==> src/rtl/ppi_rx.sv <==
// PPI link receiver: registers the PPI inputs, frames words with sof/eof,
// and buffers them in a first-word-fall-through FIFO behind a valid/ready port.
module ppi_rx #(
    parameter int FRAME_LEN = 16,
    parameter int DEPTH     = 32
) (
    input  logic        clk,
    input  logic        rst,
    input  logic        en,
    input  logic        ppi_FS,
    input  logic [15:0] ppi_data,
    output logic [15:0] rx_data,
    output logic        rx_valid,
    input  logic        rx_ready,
    output logic        rx_sof,
    output logic        rx_eof,
    output logic        frame_err,
    output logic        overflow,
    output logic [7:0]  ovf_cnt,
    output logic        busy
);

    localparam int DATA_W  = 16;
    localparam int ENTRY_W = DATA_W + 2;
    localparam int AW      = $clog2(DEPTH);
    localparam int OW      = $clog2(DEPTH + 1);
    localparam int CW      = $clog2(FRAME_LEN);
    localparam logic [CW-1:0] LAST_IDX = CW'(FRAME_LEN - 1);

    typedef enum logic {IDLE, RECV} state_t;

    function automatic logic [7:0] sat_inc8(input logic [7:0] v);
        return (v == 8'hFF) ? v : v + 8'd1;
    endfunction

    // Stage p1: registered copies of the PPI inputs
    logic              fs_p1;
    logic              en_p1;
    logic [DATA_W-1:0] data_p1;

    always_ff @(posedge clk) begin
        if (rst) begin
            fs_p1 <= 1'b0;
            en_p1 <= 1'b0;
        end else begin
            fs_p1 <= ppi_FS;
            en_p1 <= en;
        end
    end

    always_ff @(posedge clk) begin
        data_p1 <= ppi_data;
    end

    // Framing FSM working on the p1 copies
    state_t        state_q, state_d;
    logic [CW-1:0] cnt_q, cnt_d;
    logic          vld_p1, sof_p1, eof_p1, ferr_d;

    always_ff @(posedge clk) begin
        if (rst) begin
            state_q <= IDLE;
            cnt_q   <= '0;
        end else begin
            state_q <= state_d;
            cnt_q   <= cnt_d;
        end
    end

    always_comb begin
        state_d = state_q;
        cnt_d   = cnt_q;
        vld_p1  = 1'b0;
        sof_p1  = 1'b0;
        eof_p1  = 1'b0;
        ferr_d  = 1'b0;
        case (state_q)
            IDLE: begin
                if (en_p1 && fs_p1) begin
                    vld_p1  = 1'b1;
                    sof_p1  = 1'b1;
                    cnt_d   = CW'(1);
                    state_d = RECV;
                end
            end
            RECV: begin
                // Disable wins over a colliding FS: the frame just stops quietly
                if (!en_p1) begin
                    cnt_d   = '0;
                    state_d = IDLE;
                end else if (fs_p1) begin
                    ferr_d = 1'b1;
                    vld_p1 = 1'b1;
                    sof_p1 = 1'b1;
                    cnt_d  = CW'(1);
                end else begin
                    vld_p1 = 1'b1;
                    if (cnt_q == LAST_IDX) begin
                        eof_p1  = 1'b1;
                        cnt_d   = '0;
                        state_d = IDLE;
                    end else begin
                        cnt_d = cnt_q + CW'(1);
                    end
                end
            end
            default: state_d = IDLE;
        endcase
    end

    assign busy = (state_q == RECV);

    // Stage p2: FIFO write, occupancy and registered head presentation
    logic [ENTRY_W-1:0] mem [DEPTH];
    logic [AW-1:0]      wr_ptr_q, rd_ptr_q, head_ptr;
    logic [OW-1:0]      occ_q, occ_d;
    logic               full, pop, wr_ok, drop, head_nz;
    logic [ENTRY_W-1:0] head_word;

    assign full  = (occ_q == OW'(DEPTH));
    assign pop   = rx_valid && rx_ready;
    assign wr_ok = vld_p1 && (!full || pop);
    assign drop  = vld_p1 && full && !pop;

    always_comb begin
        occ_d = occ_q;
        case ({wr_ok, pop})
            2'b10:   occ_d = occ_q + OW'(1);
            2'b01:   occ_d = occ_q - OW'(1);
            default: occ_d = occ_q;
        endcase
    end

    always_ff @(posedge clk) begin
        if (wr_ok) begin
            mem[wr_ptr_q] <= {data_p1, sof_p1, eof_p1};
        end
    end

    always_ff @(posedge clk) begin
        if (rst) begin
            wr_ptr_q <= '0;
            rd_ptr_q <= '0;
            occ_q    <= '0;
        end else begin
            wr_ptr_q <= wr_ptr_q + AW'(wr_ok);
            rd_ptr_q <= rd_ptr_q + AW'(pop);
            occ_q    <= occ_d;
        end
    end

    // The head register looks past an accepted word; a word written this
    // edge becomes visible one edge later, which gives the two-edge latency.
    assign head_ptr  = rd_ptr_q + AW'(pop);
    assign head_nz   = pop ? (occ_q > OW'(1)) : (occ_q != '0);
    assign head_word = mem[head_ptr];

    always_ff @(posedge clk) begin
        if (rst) begin
            rx_valid <= 1'b0;
            rx_sof   <= 1'b0;
            rx_eof   <= 1'b0;
            rx_data  <= '0;
        end else begin
            rx_valid <= head_nz;
            rx_sof   <= head_nz && head_word[1];
            rx_eof   <= head_nz && head_word[0];
            if (head_nz) begin
                rx_data <= head_word[ENTRY_W-1:2];
            end
        end
    end

    always_ff @(posedge clk) begin
        if (rst) begin
            frame_err <= 1'b0;
            overflow  <= 1'b0;
            ovf_cnt   <= '0;
        end else begin
            frame_err <= ferr_d;
            overflow  <= drop;
            if (drop) begin
                ovf_cnt <= sat_inc8(ovf_cnt);
            end
        end
    end

endmodule

==> config.mk <==
export PLATFORM = asap7
export DESIGN_NAME = ppi_rx
export DESIGN_NICKNAME = d
export VERILOG_FILES = /design/src/rtl/ppi_rx.sv
export SDC_FILE = /design/constraint.sdc
export NUM_CORES = 1
export LEC_CHECK = 0
export BUFFER_PORTS_ARGS = -buffer_cell BUFx4_ASAP7_75t_R
export CORE_MARGIN = 1.5
export CORE_UTILIZATION = 65
export CORNER = BC
export DETAILED_ROUTE_END_ITERATION = 10
export GPL_TIMING_DRIVEN = 0
export PLACE_DENSITY = 0.88
export SETUP_SLACK_MARGIN = 40.0
export SLEW_MARGIN = 20
export SYNTH_ARGS = -nofsm -noshare
export SYNTH_HDL_FRONTEND = slang
export SYNTH_SLANG_ARGS = --single-unit
==> constraint.sdc <==
# times in ps, capacitances in fF
create_clock -name clk -period 500 [get_ports clk]
set_input_delay 125 -clock clk [delete_from_list [all_inputs] [get_ports clk]]
set_output_delay 125 -clock clk [all_outputs]
set_load 5 [all_outputs]
-- After elaboration in Yosys (flattened, before gate mapping)
Memories as Yosys holds them, arrays and structs flattened.
Index checks and enable logic that the tools add are counted.
- bitwise gates (word level): 2
- muxes and demuxes: 23
- $add $sub $neg: 6
- reductions and logical operators: 14
- $lt $le $gt $ge: 1
- eq/ne operators: 6
- operators with widths (kind ; count):
    4-bit two-way mux ; 4
    1-bit two-way mux ; 14
    6-bit case mux with 2 select lines ; 1
    5-bit by 1-bit adder with 5-bit output ; 2
    8-bit by 1-bit adder with 8-bit output (second input constant) ; 1
    8-bit == test (second input constant) ; 1
    4-bit case mux with 2 select lines ; 1
    1-bit logical AND ; 7
    6-bit by 1-bit adder with 6-bit output (second input constant) ; 1
    6-bit == test (second input constant) ; 1
    6-bit by 1-bit greater-than comparator with 1-bit output (second input constant) ; 1
    1-bit case mux with 2 select lines ; 3
    6-bit nonzero test ; 1
    6-bit by 1-bit subtractor with 6-bit output (second input constant) ; 1
    4-bit by 1-bit adder with 4-bit output (second input constant) ; 1
    4-bit == test (second input constant) ; 1
    2-bit by 1-bit == test with 1-bit output (second input constant) ; 1
    2-bit == test (second input constant) ; 1
    1-bit zero test ; 2
    2-bit inequality test (second input constant) ; 1
    1-bit NOT ; 2
    2-bit AND reduction ; 1
    2-bit nonzero test ; 1
    2-bit OR reduction ; 1
    1-bit logical OR ; 1
- word-level logic and storage cells: 68
- register bits after elaboration: 68
- output and inout bits: 30
- memory bits (writable): 576
- memories kept: 1
- memories (name ; depth ; bits a word ; rd ports ; clocked after memory_dff ; write ports ; line ; source):
    mem ; 32 ; 18 ; 1 ; 0 ; 1 ; 114 ; logic [ENTRY_W-1:0] mem [DEPTH];

-- Depth between registers and ports, before layout
Gate-level depths: netlist (run 1).
- word-level depth: 6
- depth in mapped cells: 11
- depth with buffers taken out: 7

-- Least setup slack after synthesis (run 1)
OpenSTA, ideal clock, no wires.
- kind: input -> register
- start point: input port rx_ready
- end point: register rx_data[0]
- stages: 10
- data arrival time: 315.9 ps
- library setup time: 13.0 ps
- path slack: 171.1 ps
- cells stage by stage: BUFx4f -> INVx2 -> OR3x1 -> BUFx3 -> XNOR2x2 -> NAND2x1 -> BUFx3 -> OA211x2 -> OA211x2 -> OAI22x1
- word-level cells in the longest chain between the ends: 3
- elaborated cells on any way between the ends: 4
- RTL lines (element ; line ; source):
    start, declared ; 14 ; input logic rx_ready,
    1-bit logical AND * ; 121 ; assign pop = rx_valid && rx_ready;
    5-bit by 1-bit adder with 5-bit output ; 154 ; assign head_ptr = rd_ptr_q + AW'(pop);
    memory read 32 x 18 bit ; - ;
    end signal, assigned ; 169 ; rx_data <= head_word[ENTRY_W-1:2];
    end, declared ; 12 ; output logic [15:0] rx_data,
Mark *: on every way between the ends. The rest lies on a longest branch, timed or not.
A chain may end at the register's enable or synchronous reset.

-- Worst setup path in the final report (run 1)
- start point: register rx_valid
- end point: output port rx_valid
- RTL lines (element ; line ; source):
    start, declared ; 13 ; output logic rx_valid,
    start signal, assigned ; 165 ; rx_valid <= head_nz;
No word-level cell between the ends.

==> key figures, run 1 <==
Run status
  – Status: finished, final reports clean

Global routing
  – M4 GRT Util: 8.03%
  – Total gr overflow: 0
  – Top Usage Layer GRT: M2
  – First-pass GRT wire length: 19100 um
  – Largest net degree at the start of global routing: 28
  – Number of global-route vias before repair: 31000
  – GR Util M2: 38.9%
  – GR Util M3: 33.8%
  – GRT Resource Usage Total: 17.4%

Synthesis
  – Area leader, netlist: DFFHQNx1
  – Primary FF master, synth: DFFHQNx1
  – Post-Syn Nets: 3570
  – Synth Cell Area: 467 um^2
  – Top cells by area, synth: DFFHQNx1, AOI21x1, AND3x1
  – Syn avg cell area: 0.132 um^2
  – Share of the synthesized area in the top cell type: 40.2%
  – Cells after Synth: 3549
  – FFs w/ async S/R, synth: 0%
  – Count leader, synth: DFFHQNx1
  – Register area share after synthesis: 40.2%
  – Yosys reg bits: 644
  – Syn. warnings: 1
  – Yosys cell types: 38
  – Post-synth top cells: DFFHQNx1, AND3x1, AOI21x1, AO21x1

Final layout
  – Multi-input gate area: 249 um^2
  – Share of cells above drive strength 1: 29.8%
  – Register area: 188 um^2
  – Area grow syn2layout: 5.77%
  – Nets: 3655
  – # fillers: 3619
  – ANT cells: 0
  – Design area: 494 um^2
  – Final Util: 69.7%

Placed design
  – I/O Buffers: 49
  – Gpl congestion: 0.675
  – Area after DPL: 479 um^2
  – Detailed placer's ending HPWL: 10000 um

Timing
  – Clk_skew: 9.71 ps
  – Setup violations, final: 0
  – RSZ-0062 raised after global routing: no
  – Relative slew slack: 68.5%
  – Sum Neg Setup Slack: 0 ps
  – Worst Max-Slew Pin Slew: 101 ps
  – Maximum clock frequency: 2.80 GHz
  – Final worst-path cycle share: 71.4%
  – Max Slew Vio Count: 0
  – Final Critical Period: 357 ps
  – Final hold violation count: 0

Clock tree
  – Clock root buffer: BUFx8
  – CTS max path bufs: 3
  – Clock sink total: 644
  – Total CTS buffers: 34
  – CTS H-tree depth: 2
  – CTS tree: done
  – Hold-fix buffers, CTS: 0
  – CTS resizes: 0
  – Worst skew pair latency: 77 ps
  – Clock transition at path regs: 17 ps
  – Setup bufs post-CTS: 0

Detailed routing
  – Via density per instance: 9.24
  – Iteration-0 DRC count of the detailed router: 1108
  – Post-Route WL: 13400 um
  – DRT Pass-1 Iters: 5
  – Drt drc: 0
  – Final antenna-violating net count: 0
  – DR vias: 36100
  – Drt wl/cell: 3.44 um

Job
  – Max-Cap Viols: 0

Power and ir drop
  – Leakage power: 364 nW
  – IR drop worst, VDD: 7460 uV
  – Total power: 0.00456 W
  – Pwr Density: 9240 nW/um^2

Floorplanning
  – Die X: 29.8 um
  – Die area: 888 um^2
  – I/O pins: 51
  – Die height: 29.8 um
  – Initial Util: 65.9%
  – Rows: 98
  – Core Box Area: 709 um^2

Critical path
  – Worst endpoint required time: 375 ps
  – Crit start category: register
  – CP endpoint kind: output pin
  – Critical path type: reg2out
  – Crit-path max FO: 10
  – CP arrival: 232 ps
  – R2R cell count: 9

Hold path
  – Path type of the worst min-delay path: reg2reg
  – Hold Path Stages: 1
[layer usage]
layer | routed length [um] | up-vias
M1 | - | 12700
M3 | 6170 | 3739
M6 | 32 | 0
M5 | 613 | 46
M4 | 2740 | 444
M2 | 3860 | 19200
M7 | 0 | -
[final cells by class]
cell class | instances | share of cell area (%)
plain buffers | 368 | 5.58
clock buffers | 47 | 2.59
clock inverters | 15 | 0.402
inverters | 63 | 0.567
multi-input cells | 2474 | 50.4
flip-flops and latches | 644 | 38.0
well taps | 246 | 1.45
repair buffers | 49 | 1.01
[stage by stage]
step | hold WS [ps] | instances | setup WS, ps
floorplan | 34.0 | 3549 | 171
global placement | 34.7 | 3844 | 121
detailed placement | 35.0 | 3844 | 120
CTS | 35.1 | 3906 | 149
global route | 36.0 | 3906 | 142
finish | 34.9 | 3906 | 143
[critical path, cell delays in order, from the launching register on]
cell	delay (ps)
DFFHQNx1	64
INVx2	27
BUFx2	31
BUFx4	29
[power by group]
group | internal [W] | leakage [nW] | switching (W) | total [W]
Sequential | 0.00203 | 83.0 | 0.0000570 | 0.00209
Clock | 0.000745 | 14.0 | 0.000736 | 0.00148
Combinational | 0.000445 | 267 | 0.000548 | 0.000993
Total | 0.00322 | 364 | 0.00134 | 0.00456
[worst paths after layout]
kind | endpoint | from | slack (ps)
max | rx_valid | rx_valid | 143
min reg2reg | mem[25][6] | mem[25][6] | 35
min | mem[25][6] | mem[25][6] | 35
max reg2reg | mem[15][3] | rx_valid | 175
[logic make-up after synthesis]
logic type / after synthesis / synth area share [%]
and+or+nand+nor: 1249 / 23.9
buffers and inverters: 431 / 6.50
xor gates and xnor gates: 18 / 0.622
AOI/OAI and AO/OA: 1207 / 28.8
DFF: 644 / 40.2
[state kept, by name, summed over array words and instances, names as in the netlist, 4 cells and up]
signal    count
mem         576
data_p1      16
cnt_q         4
rx_data      16
rd_ptr_q      5
ovf_cnt       8
wr_ptr_q      5
occ_q         6
[placed cells by master, fill, tap and decap left out, types with 6 or more instances in the layout]
cell type  instances
OA22x2            31
BUFx4f             6
AND2x2           330
INVx1             60
OA211x2           73
OR2x2             31
BUFx2            333
NOR2x1            75
AO21x1           389
BUFx3             34
OR5x1             18
DFFHQNx1         644
OAI22x1           17
OA21x2           108
BUFx16f           29
AND3x1           500
AOI211x1          64
OAI21x1           21
OR3x1            130
NAND2x1           82
OR4x1             39
AOI21x1          486
AND4x1            16
INVx3              6
AND5x1            23
XNOR2x2           16
BUFx4             49
Note: power is estimated with default switching activity, not from simulation.
==> run 2: changes to the inputs <==
Settings changed: CORE_UTILIZATION 65 to 57, PLACE_DENSITY 0.88 to 0.82.
Clock period 500 ps to 290 ps, I/O delays scaled along.
==> run 2 against run 1 <==
  * Non-clock buffer count increased by 292
  * Largest cell class unchanged
  * Worst setup slack got worse by 130 ps
  * Final cell count up 8.1%
  * Routed wire length up 11%
  * Highest routed layer is now M7
  * Total power grew 80%
  * Global-route usage decreased by 1.3 points
  * Design area grew 11%
  * Clock-buffer cell count rose by 7
==> key figures, run 2 (synthesized netlist as in run 1, its figures left out) <==
Clock tree
  – CTS H-tree depth: 2
  – Worst skew pair latency: 79 ps
  – Total CTS buffers: 35
  – Clock root buffer: BUFx8
  – Clock sink total: 644
  – Clock transition at path regs: 17 ps
  – CTS max path bufs: 3
  – CTS tree: done

Global routing
  – Top Usage Layer GRT: M2
  – M4 GRT Util: 6.81%
  – Largest net degree at the start of global routing: 26
  – GRT Resource Usage Total: 16.1%
  – First-pass GRT wire length: 19600 um
  – Total gr overflow: 0
  – Number of global-route vias before repair: 31100
  – GR Util M2: 35.6%
  – GR Util M3: 31.1%

Critical path
  – CP arrival: 353 ps
  – Worst endpoint required time: 362 ps
  – CP endpoint kind: register
  – Critical path type: reg2reg
  – Crit-path max FO: 8
  – Crit start category: register

Detailed routing
  – Iteration-0 DRC count of the detailed router: 977
  – Drt wl/cell: 3.53 um
  – DR vias: 38500
  – Wl on M2: 4380 um
  – M3 WL: 6800 um
  – Final antenna-violating net count: 0
  – Post-Route WL: 14900 um
  – DRT Pass-1 Iters: 5
  – Drt drc: 0
  – WL M4: 2710 um
  – Via density per instance: 9.13

Timing
  – Maximum clock frequency: 3.56 GHz
  – Final worst-path cycle share: 97.0%
  – Relative slew slack: 71.3%
  – PnR worst setup slack: 8.72 ps
  – Worst Max-Slew Pin Slew: 91.9 ps
  – Final hold violation count: 0
  – Max Slew Vio Count: 0
  – Setup violations, final: 0
  – RSZ-0062 raised after global routing: yes
  – Worst hold slack: 9.54 ps
  – Final Critical Period: 281 ps
  – Sum Neg Setup Slack: 0 ps
  – Clk_skew: 9.46 ps

Final layout
  – Max FFs per register: 576
  – Nets: 3957
  – Area grow syn2layout: 17.7%
  – # fillers: 3629
  – Multi-input gate area: 255 um^2
  – Share of cells above drive strength 1: 36.6%
  – Most common cell after layout, fill and taps aside: DFFHQNx1
  – Most frequent cells in the layout: DFFHQNx1, AND3x1, AOI21x1
  – Design area: 549 um^2
  – Top Registers: mem: 576 flops, data_p1: 16 flops, rx_data: 16 flops
  – Largest register by flop count: mem
  – ANT cells: 0
  – Register area: 188 um^2

Job
  – Max-Cap Viols: 0

Floorplanning
  – Die height: 31.6 um
  – Core Box Area: 810 um^2
  – Initial Util: 57.6%
  – Die area: 1000 um^2
  – I/O pins: 51
  – Die X: 31.6 um
  – Rows: 105

Placed design
  – Gpl congestion: 0.703
  – Detailed placer's ending HPWL: 10200 um
  – Area after DPL: 482 um^2
  – Place WS: -24.6 ps
  – I/O Buffers: 49

Run status
  – Status: finished, final reports clean

Power and ir drop
  – IR drop worst, VDD: 8990 uV
  – Leakage power: 458 nW
  – Total power: 0.00823 W
  – Pwr Density: 15000 nW/um^2

Hold path
  – Path type of the worst min-delay path: in2reg
-- run 2: cell count changes in the layout (fill, tap and decap cells not counted), moves of 10 or more --
| cell | before | now |
|---|---|---|
| BUFx6f | 1 | 165 |
| BUFx2 | 333 | 215 |
| BUFx3 | 34 | 199 |
| BUFx12f | 0 | 54 |
| NAND2x1 | 82 | 48 |
| NOR2x1 | 75 | 65 |
| AND2x2 | 330 | 295 |
| NOR2x2 | 1 | 16 |
| AND2x4 | 2 | 37 |
| BUFx4f | 6 | 35 |
| NAND2x2 | 2 | 40 |
-- run 2: final timing paths --
check | from | end | slack [ps] | cells past startpoint
worst max-delay path | rx_valid | mem[10][16] | 9 | 11
worst min register to register | mem[13][14] | mem[13][14] | 35 | 1
worst max register to register | rx_valid | mem[10][16] | 9 | 11
worst min-delay path | ppi_data[13] | data_p1[13] | 10 | 2
-- run 2: worst max-delay path, stage by stage (launching register included) --
cell and delay [ps]:
DFFHQNx2 56, INVx3 12, BUFx6f 14, AO211x2 22, OA21x2 25, BUFx3 19
AND3x1 20, BUFx6f 19, BUFx12f 18, NAND2x2 14, BUFx6f 22, OA21x2 19
-- run 2: through the flow --
stage | util (%) | instances
detailed placement | 59.5 | 3861
global placement | 59.5 | 3861
global route | 67.8 | 4224
CTS | 63.3 | 4004
finish | 67.8 | 4224
floorplan | - | 3549
-- run 2: power by group --
group	internal (W)	leakage (nW)	switching, W	total (W)
logic	0.000861	359	0.000985	0.00185
clock network	0.00148	15.7	0.00129	0.00277
registers	0.00351	83.1	0.000105	0.00361
total	0.00585	458	0.00238	0.00823
-- run 2: area by class of cell --
type                    count  area share [%]
multi-input cells        2483            46.4
well taps                 263            1.40
flip-flops and latches    644            34.2
plain buffers             368            7.30
clock inverters             8           0.249
inverters                  63           0.525
repair buffers            341            7.19
clock buffers              54            2.72
-- run 2: layer usage --
metal,vias up,part of all wire (%)
M1,13300,-
M2,20600,29
M3,4060,46
M4,531,18
M5,48,6.1
M6,10,0.56
M7,-,0.21
-- run 2: timing repair --
| action | 4_1_cts | 5_1_grt |
|---|---|---|
| hold buffers | 15 | 1 |
| endpoints found under the hold margin | 15 | 1 |
| gates resized for setup | 274 | 401 |
| endpoints found under the setup margin | 564 | 543 |
| setup buffers | 45 | 161 |
| gates cloned | 21 | 58 |
| pin swaps | 24 | 25 |
